`src/rtl/bus_periph_pkg.sv`:
```
// Shared constants and types for the memory-mapped peripheral block:
// address window, register indices, TCON bit positions and UART states.
package bus_periph_pkg;

  localparam logic [31:0] BASE_ADDR = 32'h4000_0000;
  localparam logic [26:0] BASE_HI   = 27'h200_0000;

  localparam logic [2:0] REG_TH       = 3'd0;
  localparam logic [2:0] REG_TL       = 3'd1;
  localparam logic [2:0] REG_TCON     = 3'd2;
  localparam logic [2:0] REG_LED      = 3'd3;
  localparam logic [2:0] REG_DIGI     = 3'd4;
  localparam logic [2:0] REG_SYSTICK  = 3'd5;
  localparam logic [2:0] REG_UART_TXD = 3'd6;
  localparam logic [2:0] REG_UART_CON = 3'd7;

  localparam int TCON_EN = 0;
  localparam int TCON_IE = 1;
  localparam int TCON_IS = 2;

  typedef enum logic [1:0] {
    ST_IDLE  = 2'd0,
    ST_START = 2'd1,
    ST_DATA  = 2'd2,
    ST_STOP  = 2'd3
  } uart_state_t;

endpackage

```
`src/rtl/bus_peripherals_uart_tx.sv`:
```
// 8N1 serial transmitter, LSB first; tx is driven straight from a register.
module uart_tx
  import bus_periph_pkg::*;
#(
  parameter int CLK_DIV = 868
) (
  input  logic       clk,
  input  logic       reset,
  input  logic       start,
  input  logic [7:0] data,
  output logic       busy,
  output logic       done_pulse,
  output logic       tx
);

  localparam int DIV_W = $clog2(CLK_DIV);
  localparam logic [DIV_W-1:0] DIV_LAST = DIV_W'(CLK_DIV - 1);

  uart_state_t      state_r, state_s;
  logic [DIV_W-1:0] div_r, div_s;
  logic [2:0]       bit_r, bit_s;
  logic [7:0]       shift_r, shift_s;
  logic             tx_r, tx_s;
  logic             busy_r, busy_s;
  logic             div_end_s;

  always_ff @(posedge clk or posedge reset) begin
    if (reset) begin
      state_r <= ST_IDLE;
      div_r   <= {DIV_W{1'b0}};
      bit_r   <= 3'd0;
      shift_r <= 8'h00;
      tx_r    <= 1'b1;
      busy_r  <= 1'b0;
    end else begin
      state_r <= state_s;
      div_r   <= div_s;
      bit_r   <= bit_s;
      shift_r <= shift_s;
      tx_r    <= tx_s;
      busy_r  <= busy_s;
    end
  end

  // Each state lasts CLK_DIV cycles; the shift register feeds the next bit.
  always_comb begin
    state_s    = state_r;
    div_s      = div_r;
    bit_s      = bit_r;
    shift_s    = shift_r;
    tx_s       = tx_r;
    busy_s     = busy_r;
    done_pulse = 1'b0;
    div_end_s  = (div_r == DIV_LAST);
    case (state_r)
      ST_IDLE: begin
        if (start) begin
          state_s = ST_START;
          div_s   = {DIV_W{1'b0}};
          shift_s = data;
          tx_s    = 1'b0;
          busy_s  = 1'b1;
        end else begin
          state_s = ST_IDLE;
        end
      end
      ST_START: begin
        if (div_end_s) begin
          state_s = ST_DATA;
          div_s   = {DIV_W{1'b0}};
          bit_s   = 3'd0;
          tx_s    = shift_r[0];
          shift_s = {1'b0, shift_r[7:1]};
        end else begin
          div_s = div_r + DIV_W'(1);
        end
      end
      ST_DATA: begin
        if (div_end_s) begin
          div_s = {DIV_W{1'b0}};
          if (bit_r == 3'd7) begin
            state_s = ST_STOP;
            tx_s    = 1'b1;
          end else begin
            bit_s   = bit_r + 3'd1;
            tx_s    = shift_r[0];
            shift_s = {1'b0, shift_r[7:1]};
          end
        end else begin
          div_s = div_r + DIV_W'(1);
        end
      end
      ST_STOP: begin
        if (div_end_s) begin
          state_s    = ST_IDLE;
          div_s      = {DIV_W{1'b0}};
          busy_s     = 1'b0;
          done_pulse = 1'b1;
        end else begin
          div_s = div_r + DIV_W'(1);
        end
      end
      default: begin
        state_s = ST_IDLE;
        tx_s    = 1'b1;
        busy_s  = 1'b0;
      end
    endcase
  end

  assign busy = busy_r;
  assign tx   = tx_r;

endmodule

```
`src/rtl/bus_peripherals.sv`:
```
// Peripheral block at 0x4000_0000..0x4000_001F: reloadable timer with irq,
// LED/DIGI outputs, free-running SYSTICK and a UART transmitter.
module bus_peripherals
  import bus_periph_pkg::*;
#(
  parameter int CLK_DIV = 868
) (
  input  logic        clk,
  input  logic        reset,
  input  logic        MemRead,
  input  logic        MemWrite,
  input  logic [31:0] MemBus_Address,
  input  logic [31:0] MemBus_Write_Data,
  output logic [31:0] Device_Read_Data,
  output logic [7:0]  leds,
  output logic [11:0] digi,
  output logic        irq,
  output logic        uart_tx
);

  logic        hit_s, wr_s, tl_ovf_s, tx_accept_s, unused_s;
  logic [2:0]  idx_s;
  logic [31:0] th_r, tl_r, systick_r, rdata_s;
  logic [2:0]  tcon_r;
  logic [7:0]  led_r, txd_r;
  logic [11:0] digi_r;
  logic        start_r, done_r, busy_s, done_pulse_s;

  assign hit_s    = (MemBus_Address[31:5] == BASE_HI);
  assign idx_s    = MemBus_Address[4:2];
  assign wr_s     = MemWrite & hit_s;
  assign unused_s = &{1'b0, MemBus_Address[1:0]};
  assign tl_ovf_s = tcon_r[TCON_EN] & (tl_r == 32'hFFFF_FFFF);
  // The finishing cycle of a frame already counts as idle; a pending start blocks.
  assign tx_accept_s = wr_s & (idx_s == REG_UART_TXD) & (~busy_s | done_pulse_s) & ~start_r;

  // Bus writes to TL/TCON take priority over the timer's own update.
  always_ff @(posedge clk or posedge reset) begin
    if (reset) begin
      th_r   <= 32'h0;
      tl_r   <= 32'h0;
      tcon_r <= 3'b000;
    end else begin
      if (wr_s && idx_s == REG_TH) th_r <= MemBus_Write_Data;
      if (wr_s && idx_s == REG_TL) tl_r <= MemBus_Write_Data;
      else if (tl_ovf_s)           tl_r <= th_r;
      else if (tcon_r[TCON_EN])    tl_r <= tl_r + 32'd1;
      if (wr_s && idx_s == REG_TCON)         tcon_r <= MemBus_Write_Data[2:0];
      else if (tl_ovf_s && tcon_r[TCON_IE])  tcon_r[TCON_IS] <= 1'b1;
    end
  end

  always_ff @(posedge clk or posedge reset) begin
    if (reset) begin
      led_r     <= 8'h00;
      digi_r    <= 12'h000;
      systick_r <= 32'h0;
      txd_r     <= 8'h00;
      start_r   <= 1'b0;
      done_r    <= 1'b0;
    end else begin
      systick_r <= systick_r + 32'd1;
      if (wr_s && idx_s == REG_LED)  led_r  <= MemBus_Write_Data[7:0];
      if (wr_s && idx_s == REG_DIGI) digi_r <= MemBus_Write_Data[11:0];
      if (tx_accept_s) txd_r <= MemBus_Write_Data[7:0];
      start_r <= tx_accept_s;
      if (done_pulse_s)                         done_r <= 1'b1;
      else if (wr_s && idx_s == REG_UART_CON)   done_r <= 1'b0;
    end
  end

  uart_tx #(.CLK_DIV(CLK_DIV)) u_uart_tx (
    .clk        (clk),
    .reset      (reset),
    .start      (start_r),
    .data       (txd_r),
    .busy       (busy_s),
    .done_pulse (done_pulse_s),
    .tx         (uart_tx)
  );

  always_comb begin
    rdata_s = 32'h0;
    if (MemRead && hit_s) begin
      case (idx_s)
        REG_TH:       rdata_s = th_r;
        REG_TL:       rdata_s = tl_r;
        REG_TCON:     rdata_s = {29'h0, tcon_r};
        REG_LED:      rdata_s = {24'h0, led_r};
        REG_DIGI:     rdata_s = {20'h0, digi_r};
        REG_SYSTICK:  rdata_s = systick_r;
        REG_UART_TXD: rdata_s = {24'h0, txd_r};
        REG_UART_CON: rdata_s = {30'h0, done_r, busy_s};
        default:      rdata_s = 32'h0;
      endcase
    end else begin
      rdata_s = 32'h0;
    end
  end

  assign Device_Read_Data = rdata_s;
  assign leds = led_r;
  assign digi = digi_r;
  assign irq  = tcon_r[TCON_IS];

endmodule
```
`config.mk`:
```
export PLATFORM = ihp-sg13g2
export DESIGN_NAME = bus_peripherals
export DESIGN_NICKNAME = d
export VERILOG_FILES = /design/src/rtl/bus_periph_pkg.sv /design/src/rtl/bus_peripherals_uart_tx.sv /design/src/rtl/bus_peripherals.sv
export SDC_FILE = /design/constraint.sdc
export NUM_CORES = 1
export LEC_CHECK = 0
export BUFFER_PORTS_ARGS = -buffer_cell sg13g2_buf_2
export CAP_MARGIN = 20
export CORE_MARGIN = 35
export CORE_UTILIZATION = 28
export CTS_BUF_LIST = sg13g2_buf_8
export CTS_CLUSTER_SIZE = 7
export DETAILED_ROUTE_END_ITERATION = 8
export GPL_TIMING_DRIVEN = 0
export PLACE_DENSITY = 0.45
export RECOVER_POWER = 50
export SETUP_SLACK_MARGIN = 0.3
export SKIP_LAST_GASP = 1
export SLEW_MARGIN = 20
export SYNTH_ARGS = -nofsm -noshare
export SYNTH_HDL_FRONTEND = slang
export SYNTH_SLANG_ARGS = --single-unit
```
`constraint.sdc`:
```
create_clock -name clk -period 5.7 [get_ports clk]
set_input_delay 0 -clock clk [delete_from_list [all_inputs] [get_ports clk]]
set_output_delay 0 -clock clk [all_outputs]
set_load 0.05 [all_outputs]
```
# After elaboration in Yosys (flattened, before gate mapping)
# Cells that the tools add are included.
[word_totals]
regBits = 154
inputBits = 68
[op_classes]
n_addsub = 4
n_eq_ne = 20
n_mux = 37
n_bitwise = 8
reduce_logical = 22
[op_table]
columns = ["operator", "n"]
rows = [
  ["32-bit one-hot mux with 8 select lines", 1],
  ["32-bit 2-to-1 mux", 4],
  ["32-bit by 1-bit adder with 32-bit output (second input constant)", 2],
  ["32-bit == test (second input constant)", 1],
  ["8-bit 2-to-1 mux", 4],
  ["27-bit by 26-bit == test with 1-bit output (second input constant)", 1],
  ["8-bit one-hot mux with 3 select lines", 1],
  ["10-bit 2-to-1 mux", 2],
  ["10-bit one-hot mux with 2 select lines", 1],
  ["3-bit == test (second input constant)", 5],
  ["1-bit 2-to-1 mux", 13],
  ["4-bit AND reduction", 3],
  ["10-bit by 1-bit adder with 10-bit output (second input constant)", 1],
  ["10-bit == test (second input constant)", 1],
  ["3-bit 2-to-1 mux", 3],
  ["1-bit logical AND", 8],
  ["2-bit 2-to-1 mux", 4],
  ["2-bit by 1-bit != test with 1-bit output (second input constant)", 4],
  ["2-bit one-hot mux with 4 select lines", 1],
  ["2-bit nonzero test", 4],
  ["3-bit by 2-bit == test with 1-bit output (second input constant)", 2],
  ["3-bit one-hot mux with 2 select lines", 1],
  ["3-bit nonzero test", 2],
  ["1-bit AND", 5],
  ["14 further kinds", 17],
]

# Depth between registers and ports, before layout
# Gate-level depths: netlist of run 1.
[logic_depth]
depth_word = 6
mapped_depth = 9

# Hierarchy
# Synthesis of run 1 repeated with hierarchy kept, for this count alone.
[hier_totals]
hier_cells = 901
hier_area_um2 = 16166.9
[modules_own_cells]
columns = ["module", "n_inst", "cells_per_inst", "area_per_inst_um2", "seq_area_each_um2"]
rows = [
  ["bus_peripherals", 1, 759, 13704.9, 6319.6],
  ["uart_tx", 1, 142, 2462.0, 1224.7],
]

# Worst setup path before layout of run 1
# Ideal clock, no wire load.
[synth_timing]
path_kind = "flip-flop to flip-flop"
startpoint = "register tl_r[3]"
endpoint = "register tl_r[0]"
setup_ns = 0.125
t_arrival_ns = 1.322
required_time_ns = 5.575
setup_slack_ns = 4.252
stages_incl_launch_ff = 10
path_cell_list = "dfrbpq_1 buf_4 and4_1 buf_2 nand4_1 buf_4 nor4_2 buf_8 a221oi_1 nor3_2"
[synth_between]
elab_chain_len = 4
word_cells_on_any_way = 5
[synth_lines]
columns = ["item", "line", "text"]
rows = [
  ["start, declared", "bus_peripherals.sv:23", "logic [31:0] th_r, tl_r, systick_r, rdata_s;"],
  ["start signal, assigned", "bus_peripherals.sv:45", "if (wr_s && idx_s == REG_TL) tl_r <= MemBus_Write_Data;"],
  ["start signal, assigned", "bus_peripherals.sv:46", "else if (tl_ovf_s) tl_r <= th_r;"],
  ["start signal, assigned", "bus_peripherals.sv:47", "else if (tcon_r[TCON_EN]) tl_r <= tl_r + 32'd1;"],
  ["32-bit == test (*)", "bus_peripherals.sv:33", "assign tl_ovf_s = tcon_r[TCON_EN] & (tl_r == 32'hFFFF_FFFF);"],
  ["1-bit AND (*)", "bus_peripherals.sv:33", ""],
  ["32-bit 2-to-1 mux", "bus_peripherals.sv:46", ""],
  ["32-bit 2-to-1 mux", "bus_peripherals.sv:45", ""],
]
# Every way passes the cells marked *; elsewhere a longest branch is shown, timed or not.
# A chain may end at the register's enable or synchronous reset.

# Final worst setup path of run 1
[layout_timing]
startpoint = "register tl_r[14]"
endpoint = "register tl_r[0]"
# Same word-level chain as after synthesis.

==> metrics.md, run 1 <==
| Metric | Value |
|---|---|
| Outcome | complete, but fails checks |
| Failing checks | max-fanout violations |
| PostCTS Resize Cnt | 0 |
| Crit path time final | 2.52 ns |
| Power consumption | 2.54 mW |
| Peak supply drop | 0.00319 V |
| WL Metal3 | 24800 um |
| Die extent in x | 315 um |
| Rows | 63 |
| Drt wl/cell | 41.0 um |
| Finish-stage setup viols | 0 |
| RSZ-0062 raised after global routing | false |
| Die Area | 99000 sq um |
| Delay-heaviest family, CP | simple AND/OR/NAND/NOR gates |
| Setup Skew | 0.00704 ns |
| Chip Height | 315 um |
| Proportion of layout cells with a drive suffix above 1 | 14.4% |
| ANT cells | 0 |
| FMAX | 397 MHz |
| Via/cell ratio | 6.87 |
| Clock Tree Buf Depth | 3 |
| Commonest non-fill, non-tap cell in the layout | buf_1 |
| Area growth, synth to finish | 18.8% |
| Max-cap viol count | 0 |
| DRC violations left | 0 |
| Final nets | 1334 |
| Max-fanout violation count | 1 |
| Synth Instances | 1002 |
| Ports | 122 |
| Synth top area share | 45.0% |
| Max H-tree Level | 5 |
| Mapped Nets | 1070 |
| Clk pin slew, worst setup/hold paths | 0.03 ns |
| Sink count of the clock tree | 154 |
| Initial Utilization | 28.8% |
| Fin. max-slew vios | 0 |
| Crit-path max cell delay | 0.53 ns |
| Rel. slew slack | 73.2% |
| Clk root buf | buf_8 |
| Routed WL | 52100 um |
| Cell Chain, Critical Path | buf_8, buf_1, nand4_1, or4_1, nor4_2, buf_8, buf_1, a221oi_1, nor3_2 |
| Via count | 8730 |
| Critical path endpoint category | flop |
| Core Util, Final | 34.2% |
| Port bufs | 109 |
| Final Hold Fails | 0 |
| Pwr dens | 127 nW/um^2 |
| Req. time, crit path | 5.88 ns |
| Setup Fix Bufs, Post-CTS | 0 |
| Worst path slowest cell | nor4_2 |
| Global Route Usage Sum | 6.83% |
| Critical path class | reg -> reg |
| Detail Placement HPWL | 41800 um |
| Metal2 Wirelength | 25700 um |
| Worst path buffer plus inverter count | 4 |
| Netlist cell types | 32 |
| Avg Inst Size Synth | 16.7 sq um |
| Main synth FF type | dfrbpq_1 |
| First-pass GRT wire length | 74900 um |
| Post-DRT Antenna Nets | 0 |
| Num CTS Buffers | 49 |
| Tcrit/Tclk final | 44.2% |
| Routed Metal4 length | 1700 um |
| Worst-path fanout max | 8 |
| Most frequent cells in the layout | 166 x buf_1, 154 x dfrbpq_1, 106 x buf_2 |
| Drt first pass iters | 4 |
| Global route total overflow | 0 |
| CTS tree | done |
| Hold Path Class | in -> reg |
| Core Region | 58200 sq um |
| Leak | 2490 nW |
| Setup Total Neg Slack | 0 ns |
| Synthesized area | 16800 sq um |
| Sequential fraction of the synthesis area | 45.0% |
| Setup crit start kind | flop |
| Yosys Warn Count | 1 |
| Worst-skew pair later-pin latency | 0.31 ns |
| Hold_ws | 0.0268 ns |
| Detailed Route Iter0 Violations | 452 |
| Synth area leaders | dfrbpq_1 45%, mux2_1 11%, nand4_1 3.8%, nand2_1 3.3%, nor2_1 3.3% |
| Initial antenna violation count | 0 |
| N_taps | 0 |
| Vias in the first global route | 9124 |
| Worst Path Arrival | 2.70 ns |
| Largest net degree at the start of global routing | 17 |
| Routability cong. | 0.518 |
| Synth Register Bits | 154 |
| Slew @ Worst Pin | 0.672 ns |
| Synth area leader | dfrbpq_1 |
[synthesized netlist by cell type, types with 10 or more instances]
library cell,number
a22oi_1,43
nor4_1,16
nand2_1,76
dfrbpq_1,154
a221oi_1,28
mux2_1,100
nand3_1,34
nor2_1,76
a21o_1,10
and2_1,25
buf_1,68
and4_1,13
a21oi_1,35
nor2b_1,14
xnor2_1,27
xor2_1,12
inv_1,42
buf_2,20
nand4_1,58
or2_1,11
nor3_1,45
o21ai_1,38
[logic make-up after synthesis]
kind of cell / count (synthesis) / synth area share (%)
flops: 154 / 45.0
xor+xnor: 39 / 3.38
mux: 106 / 12.2
simple gates: 406 / 22.6
compound gates: 154 / 9.91
buf+inv: 143 / 6.89
[where the power goes]
| group | internal, mW | switching (mW) |
|---|---|---|
| clock | 0.632 | 0.363 |
| sequential | 1.44 | 0.000000905 |
| combinational | 0.0390 | 0.0557 |
| total | 2.12 | 0.419 |
[stage by stage]
stage	cell area, sq um	cells	setup WS (ns)
2_1_floorplan	16800	1002	2.87
3_3_place_gp	17800	1111	1.39
3_5_place_dp	18300	1186	3.25
4_1_cts	20000	1270	3.25
5_1_grt	19900	1270	3.12
6_report	19900	1270	3.18
[final timing paths]
| kind | from | end | slack (ns) | cells after the start |
|---|---|---|---|---|
| worst min-delay path | MemBus_Write_Data[2] | th_r[2] | 0.03 | 2 |
| worst min register to register | systick_r[31] | systick_r[31] | 0.29 | 1 |
| max in group asynchronous | reset | u_uart_tx.busy | 4.76 | 6 |
| worst max-delay path | tl_r[14] | tl_r[0] | 3.18 | 9 |
| min in group asynchronous | reset | u_uart_tx.shift_r[1] | 0.37 | 4 |
| worst max register to register | tl_r[14] | tl_r[0] | 3.18 | 9 |
[layout make-up]
class                           instances  area (sq um)
Clock buffer                           49          1160
Buffer                                101           925
Clock inverter                          6          32.7
Sequential cell                       154          7540
Fill cell                            3798         38300
Inverter                               42           229
Multi-Input combinational cell        705          8070
Timing Repair Buffer                  213          1970
[repair_timing]
action                                  CTS  global route
hold buffers                             29             0
hold endpoints to repair                 66             0
endpoints found under the setup margin    0             0
[registers in the layout, indices dropped and copies added, names as in the netlist, 2 cells and up]
name / flops
leds: 8
u_uart_tx.bit_r: 3
u_uart_tx.state_r: 2
tcon_r: 3
digi: 12
systick_r: 32
u_uart_tx.shift_r: 8
txd_r: 8
th_r: 32
u_uart_tx.div_r: 10
tl_r: 32
[per-layer routing]
metal	global-route usage [%]	share of wire, %
Metal2	15.7	49
Metal3	11.8	48
Metal4	0.171	3.3
Metal5	0	0
Note: power is estimated with default switching activity, not from simulation.
==> run 2: changes to the inputs <==
--- a/config.mk
+++ b/config.mk
@@ -5,6 +5,7 @@
 export SDC_FILE = /design/constraint.sdc
 export NUM_CORES = 1
 export LEC_CHECK = 0
+export ABC_AREA = 1
 export BUFFER_PORTS_ARGS = -buffer_cell sg13g2_buf_2
 export CAP_MARGIN = 20
 export CORE_MARGIN = 35
@@ -13,7 +14,7 @@
 export CTS_CLUSTER_SIZE = 7
 export DETAILED_ROUTE_END_ITERATION = 8
 export GPL_TIMING_DRIVEN = 0
-export PLACE_DENSITY = 0.45
+export PLACE_DENSITY = 0.46
 export RECOVER_POWER = 50
 export SETUP_SLACK_MARGIN = 0.3
 export SKIP_LAST_GASP = 1
==> constraint.sdc (replaced) <==
create_clock -name clk -period 2.64 [get_ports clk]
set_input_delay 0 -clock clk [delete_from_list [all_inputs] [get_ports clk]]
set_output_delay 0 -clock clk [all_outputs]
set_load 0.05 [all_outputs]
==> run 2 against run 1 <==
The flow finishes with violations (max-fanout violations, negative setup slack). Count of clock-buffer cells in the layout is the same. Synthesized area shrank 7.6%. First-iteration DRC count rose by 16%. Fmax fell by 9.4%. Critical path type unchanged. Critical endpoint is now systick_r[4]. Largest power group unchanged. Highest routed layer unchanged.
==> metrics.md, run 2 <==
| Metric | Value |
|---|---|
| Outcome | complete, but fails checks |
| Failing checks | max-fanout violations, negative setup slack |
| Crit-path max cell delay | 0.19 ns |
| Proportion of layout cells with a drive suffix above 1 | 18.0% |
| Routed WL | 49100 um |
| Setup Skew | 0.00856 ns |
| Most frequent cells in the layout | 272 x buf_1, 206 x nand2_1, 148 x dfrbpq_1 |
| Clock share of power | 38.2% |
| Power consumption | 5.64 mW |
| Core Region | 54100 sq um |
| Yosys Warn Count | 1 |
| Final WS setup | -0.142 ns |
| Num CTS Buffers | 49 |
| Drt first pass iters | 5 |
| Commonest cells post-synth | 213 x nand2_1, 154 x dfrbpq_1, 144 x o21ai_1, 118 x inv_1, 65 x nor2_1 |
| First-pass GRT wire length | 69800 um |
| Drt wl/cell | 32.3 um |
| Rows | 61 |
| Fin. max-slew vios | 0 |
| Switch share | 18.0% |
| Final Hold Fails | 0 |
| Area growth, synth to finish | 32.6% |
| Global Route Usage Sum | 6.65% |
| Cell Int Power | 4.62 mW |
| Die extent in x | 305 um |
| Commonest non-fill, non-tap cell in the layout | buf_1 |
| Slew @ Worst Pin | 0.385 ns |
| Req. time, crit path | 2.82 ns |
| Hold Path Class | in -> reg |
| Worst-skew pair later-pin latency | 0.31 ns |
| Max-fanout violation count | 1 |
| Netlist cell types | 31 |
| Worst Path Arrival | 2.96 ns |
| Worst path buffer plus inverter count | 31 |
| RSZ-0062 raised after global routing | true |
| Sink count of the clock tree | 154 |
| Post-DRT Antenna Nets | 0 |
| Avg Inst Size Synth | 14.6 sq um |
| Sequential share of power | 56.1% |
| Vias in the first global route | 9061 |
| Initial antenna violation count | 0 |
| Setup crit start kind | flop |
| Via count | 9013 |
| Mapped Nets | 1126 |
| Filler Cells Inserted | 3525 |
| Detailed Route Iter0 Violations | 523 |
| Clock Tree Buf Depth | 3 |
| Peak supply drop | 0.00952 V |
| Largest net degree at the start of global routing | 17 |
| Biggest regs | systick_r x32, th_r x32, tl_r x32 |
| Crit path top cell by count | buf_1 |
| Port bufs | 119 |
| Ports | 122 |
| Worst path slowest cell | dfrbpq_2 |
| DRC violations left | 0 |
| Count leader, synth | nand2_1 |
| Delay-heaviest family, CP | buffers and inverters |
| Synth top area share | 48.7% |
| Global route total overflow | 0 |
| Clk pin slew, worst setup/hold paths | 0.03 ns |
| Sequential fraction of the synthesis area | 48.7% |
| Area of the multi-input gates | 6990 sq um |
| Via/cell ratio | 5.93 |
| Max H-tree Level | 5 |
| Hold_ws | 0.0162 ns |
| Detail Placement HPWL | 37100 um |
| Routability cong. | 0.497 |
| Synth Register Bits | 154 |
| Critical path endpoint category | flop |
| Synth area leaders | dfrbpq_1 49%, nand2_1 10%, o21ai_1 8.4%, inv_1 4.1%, a21oi_1 3.5% |
| CTS tree | done |
| Main synth FF type | dfrbpq_1 |
| Rel. slew slack | 84.6% |
| Final nets | 1584 |
| Tcrit/Tclk final | 105% |
| FMAX | 359 MHz |
| Finish-stage setup viols | 1 |
| ANT cells | 0 |
| Clk root buf | buf_8 |
| Max-cap viol count | 0 |
| Leak | 2200 nW |
| NetSw | 1.01 mW |
| Die Area | 93100 sq um |
| Logic pwr share | 5.7% |
| Chip Height | 305 um |
| Critical path class | reg -> reg |
| Seq. cell area | 7560 sq um |
| Initial Utilization | 28.6% |
| Worst-path fanout max | 2 |
| Crit path time final | 2.78 ns |
| Pwr dens | 274 nW/um^2 |
| Synth Instances | 1058 |
| Synth area leader | dfrbpq_1 |
| Fin cells | 1520 |
| N_taps | 0 |
| Synthesized area | 15500 sq um |
| # placed instances | 1246 |
[run 2: cells by family (layout without fill, tap and decap cells)]
logic type	count (synthesis)	after routing	synth area share, %
flip-flops	154	154	48.7
buffers and inverters	165	627	6.91
AND/OR/NAND/NOR	429	429	23.1
AO/OA/AOI/OAI	269	269	17.1
XOR/XNOR	28	28	2.62
multiplexers	13	13	1.52
[run 2: power groups by stage]
stage	Sequential, mW	Clock (mW)	Combinational (mW)
after global routing	3.16	2.27	0.360
after global placement	3.20	0	0.269
after floorplan	3.19	0	0.148
after CTS	3.16	2.16	0.326
final	3.16	2.15	0.321
after detailed placement	3.19	0	0.294
[run 2: path summary, 6_finish.rpt]
path	startpoint	end	slack, ns	cells past startpoint
max	systick_r[1]	systick_r[4]	-0.14	35
min	MemBus_Write_Data[0]	tcon_r[0]	0.02	3
max reg2reg	systick_r[1]	systick_r[4]	-0.14	35
min reg2reg	systick_r[2]	systick_r[2]	0.28	1
max in group asynchronous	reset	systick_r[13]	1.55	7
min in group asynchronous	reset	u_uart_tx.div_r[8]	0.29	4
[run 2: area by class of cell]
cell class              instances  area share, %
flip-flops and latches        154           36.8
clock inverters                 6          0.159
inverters                     119           3.25
clock buffers                  49           5.63
plain buffers                  46           2.00
repair buffers                407           18.1
multi-input cells             739           34.1
[run 2: worst min-delay path, delay by kind of cell]
family,cells,cell delay (ns)
buffers and inverters,2,0.17
AOI/OAI and AO/OA,1,0.08
[run 2: metal layers]
metal	vias up	global-route usage [%]	wire, um
Metal5	-	0	0
Metal3	253	10.8	21600
Metal1	4600	-	-
Metal4	0	0.189	1760
Metal2	4160	16.1	25700
[run 2: through the flow]
stage                     cell area (sq um)  util [%]  setup TNS, ns  setup WS, ns
after floorplan                       15500         -              0         0.379
after global placement                16600      30.6          -3.85        -0.214
after detailed placement              17100      31.5          -9.86        -0.443
after CTS                             19800      36.6              0         0.214
after global routing                  20500      37.9         -0.672        -0.289
final                                 20500      37.9         -0.142        -0.142
[run 2: repair_timing]
action	in CTS	in global routing
hold buffers	32	0
pin swaps	23	40
setup buffers	125	62
hold endpoints to repair	81	0
gates resized for setup	19	46
endpoints found under the setup margin	44	49
==> run 3: changes to the inputs <==
--- a/config.mk
+++ b/config.mk
@@ -8,7 +8,6 @@
 export ABC_AREA = 1
 export BUFFER_PORTS_ARGS = -buffer_cell sg13g2_buf_2
 export CAP_MARGIN = 20
-export CORE_MARGIN = 35
 export CORE_UTILIZATION = 28
 export CTS_BUF_LIST = sg13g2_buf_8
 export CTS_CLUSTER_SIZE = 7
==> run 3 against run 2 <==
The run still ends with max-fanout violations, negative setup slack unresolved. Cell count grew 1.8%. Fmax hardly changed. Largest cell class unchanged. Via count is 1.1% higher. Wire length down 4.3%.
==> metrics.md, run 3 (same netlist as run 2, synthesis figures left out) <==
| Metric | Value |
|---|---|
| Max-cap viol count | 0 |
| FMAX | 360 MHz |
| Filler Cells Inserted | 3568 |
| Slew @ Worst Pin | 0.420 ns |
| Post-DRT Antenna Nets | 0 |
| # placed instances | 1246 |
| Routed Metal4 length | 1970 um |
| Reg-to-reg startpoint | tl_r[0] |
| Clock Tree Buf Depth | 3 |
| Clk pin slew, worst setup/hold paths | 0.03 ns |
| N_taps | 0 |
| Peak supply drop | 0.00690 V |
| Vias in the first global route | 9411 |
| Area growth, synth to finish | 33.8% |
| Max H-tree Level | 5 |
| Critical path endpoint category | flop |
| Hold Path Class | in -> reg |
| First-pass GRT wire length | 68900 um |
| Die extent in x | 270 um |
| DRC violations left | 0 |
| Worst-path fanout max | 2 |
| DP Worst Slack | -0.452 ns |
| Global route total overflow | 0 |
| Max-fanout violation count | 1 |
| Metal2 Wirelength | 24100 um |
| Final Hold Fails | 0 |
| Critical Path End | tl_r[2] |
| Fin. max-slew vios | 0 |
| Final WS setup | -0.141 ns |
| Finish-stage setup viols | 6 |
| Drt first pass iters | 5 |
| Seq. cell area | 7550 sq um |
| Worst-skew pair later-pin latency | 0.31 ns |
| Global Route Usage Sum | 8.34% |
| Port bufs | 119 |
| Tcrit/Tclk final | 105% |
| Ports | 122 |
| Routed WL | 47000 um |
| Largest net degree at the start of global routing | 17 |
| Crit path top cell by count | buf_1 |
| Final nets | 1611 |
| Sink count of the clock tree | 154 |
| Detailed Route Iter0 Violations | 523 |
| Leak | 2180 nW |
| Via/cell ratio | 5.89 |
| Setup Skew | 0.0128 ns |
| Crit-path max cell delay | 0.19 ns |
| ANT cells | 0 |
| Outcome | complete, but fails checks |
| Worst Path Arrival | 2.96 ns |
| Crit path from | tl_r[0] |
| Most frequent cells in the layout | 308 x buf_1, 203 x nand2_1, 150 x dfrbpq_1 |
| WL Metal3 | 20900 um |
| Worst path slowest cell | dfrbpq_2 |
| Area of the multi-input gates | 7030 sq um |
| Routability cong. | 0.488 |
| Rel. slew slack | 83.2% |
| Drt wl/cell | 30.4 um |
| Pwr dens | 271 nW/um^2 |
| RSZ-0062 raised after global routing | true |
| Via count | 9112 |
| R2R depth | 36 |
| Commonest non-fill, non-tap cell in the layout | buf_1 |
| Clk root buf | buf_8 |
| Core Util, Final | 38.3% |
| Initial antenna violation count | 0 |
| CTS tree | done |
| Critical path class | reg -> reg |
| Reg2Reg Setup Slack | -0.14 ns |
| Initial Utilization | 28.6% |
| Reg2reg end | tl_r[2] |
| Chip Height | 270 um |
| Req. time, crit path | 2.82 ns |
| Rows | 61 |
| Setup crit start kind | flop |
| Crit path time final | 2.78 ns |
| Detail Placement HPWL | 34400 um |
| Num CTS Buffers | 49 |
| Biggest regs | systick_r x32, th_r x32, tl_r x32 |
| Core Region | 54100 sq um |
| Die Area | 73000 sq um |
| Fin cells | 1547 |
| Setup Total Neg Slack | -0.752 ns |
| Proportion of layout cells with a drive suffix above 1 | 17.5% |
| Failing checks | max-fanout violations, negative setup slack |
## run 3: worst min-delay path by stage
stage                     cells past startpoint         to                  start  slack (ns)
after floorplan                               2  tcon_r[2]   MemBus_Write_Data[2]         0.1
after global routing                          3  tcon_r[0]   MemBus_Write_Data[0]        0.02
after global placement                        3   tl_r[28]  MemBus_Write_Data[28]        0.19
after CTS                                     3  tcon_r[0]   MemBus_Write_Data[0]       0.006
final                                         3  tcon_r[0]   MemBus_Write_Data[0]        0.02
after detailed placement                      3   tl_r[28]  MemBus_Write_Data[28]        0.19
## run 3: layout make-up
cell class	count	area share (%)
plain buffers	46	1.98
multi-input cells	739	33.9
inverters	119	3.22
clock buffers	49	5.58
clock inverters	6	0.158
repair buffers	434	18.7
flip-flops and latches	154	36.4
## run 3: through the flow
step / instance area (sq um) / total power, mW / hold WS [ns]
finish: 20700 / 5.62 / 0.0169
global placement: 16600 / 3.47 / 0.194
detailed placement: 17100 / 3.48 / 0.195
global route: 20700 / 5.78 / 0.0174
floorplan: 15500 / 3.34 / 0.0994
CTS: 20200 / 5.64 / 0.00630
## run 3: what timing repair did
action	in CTS	in global routing
setup endpoints to repair	44	47
endpoints found under the hold margin	81	0
cloned	0	0
setup buffers	173	42
pin swaps	30	50
resized for setup	38	45
hold buffers	31	0
## run 3: report_power, final
group          internal, mW  switching (mW)
logic                0.0970           0.219
registers              3.16         0.00549
clock network          1.36           0.773
## run 3: routing by layer
metal   vias up  part of all wire (%)  global-route usage [%]
Metal1     4670                     -                       -
Metal2     4188                    51                    19.8
Metal3      254                    45                    13.7
Metal4        0                   4.2                   0.500
Metal5        -                     0                       0
## run 3: worst max-delay path: cells and delay by family (launching register included)
kind / cells / cell delay (ns)
AOI/OAI and AO/OA: 3 / 0.26
buffers and inverters: 31 / 2.13
DFF: 1 / 0.19
and+or+nand+nor: 2 / 0.08
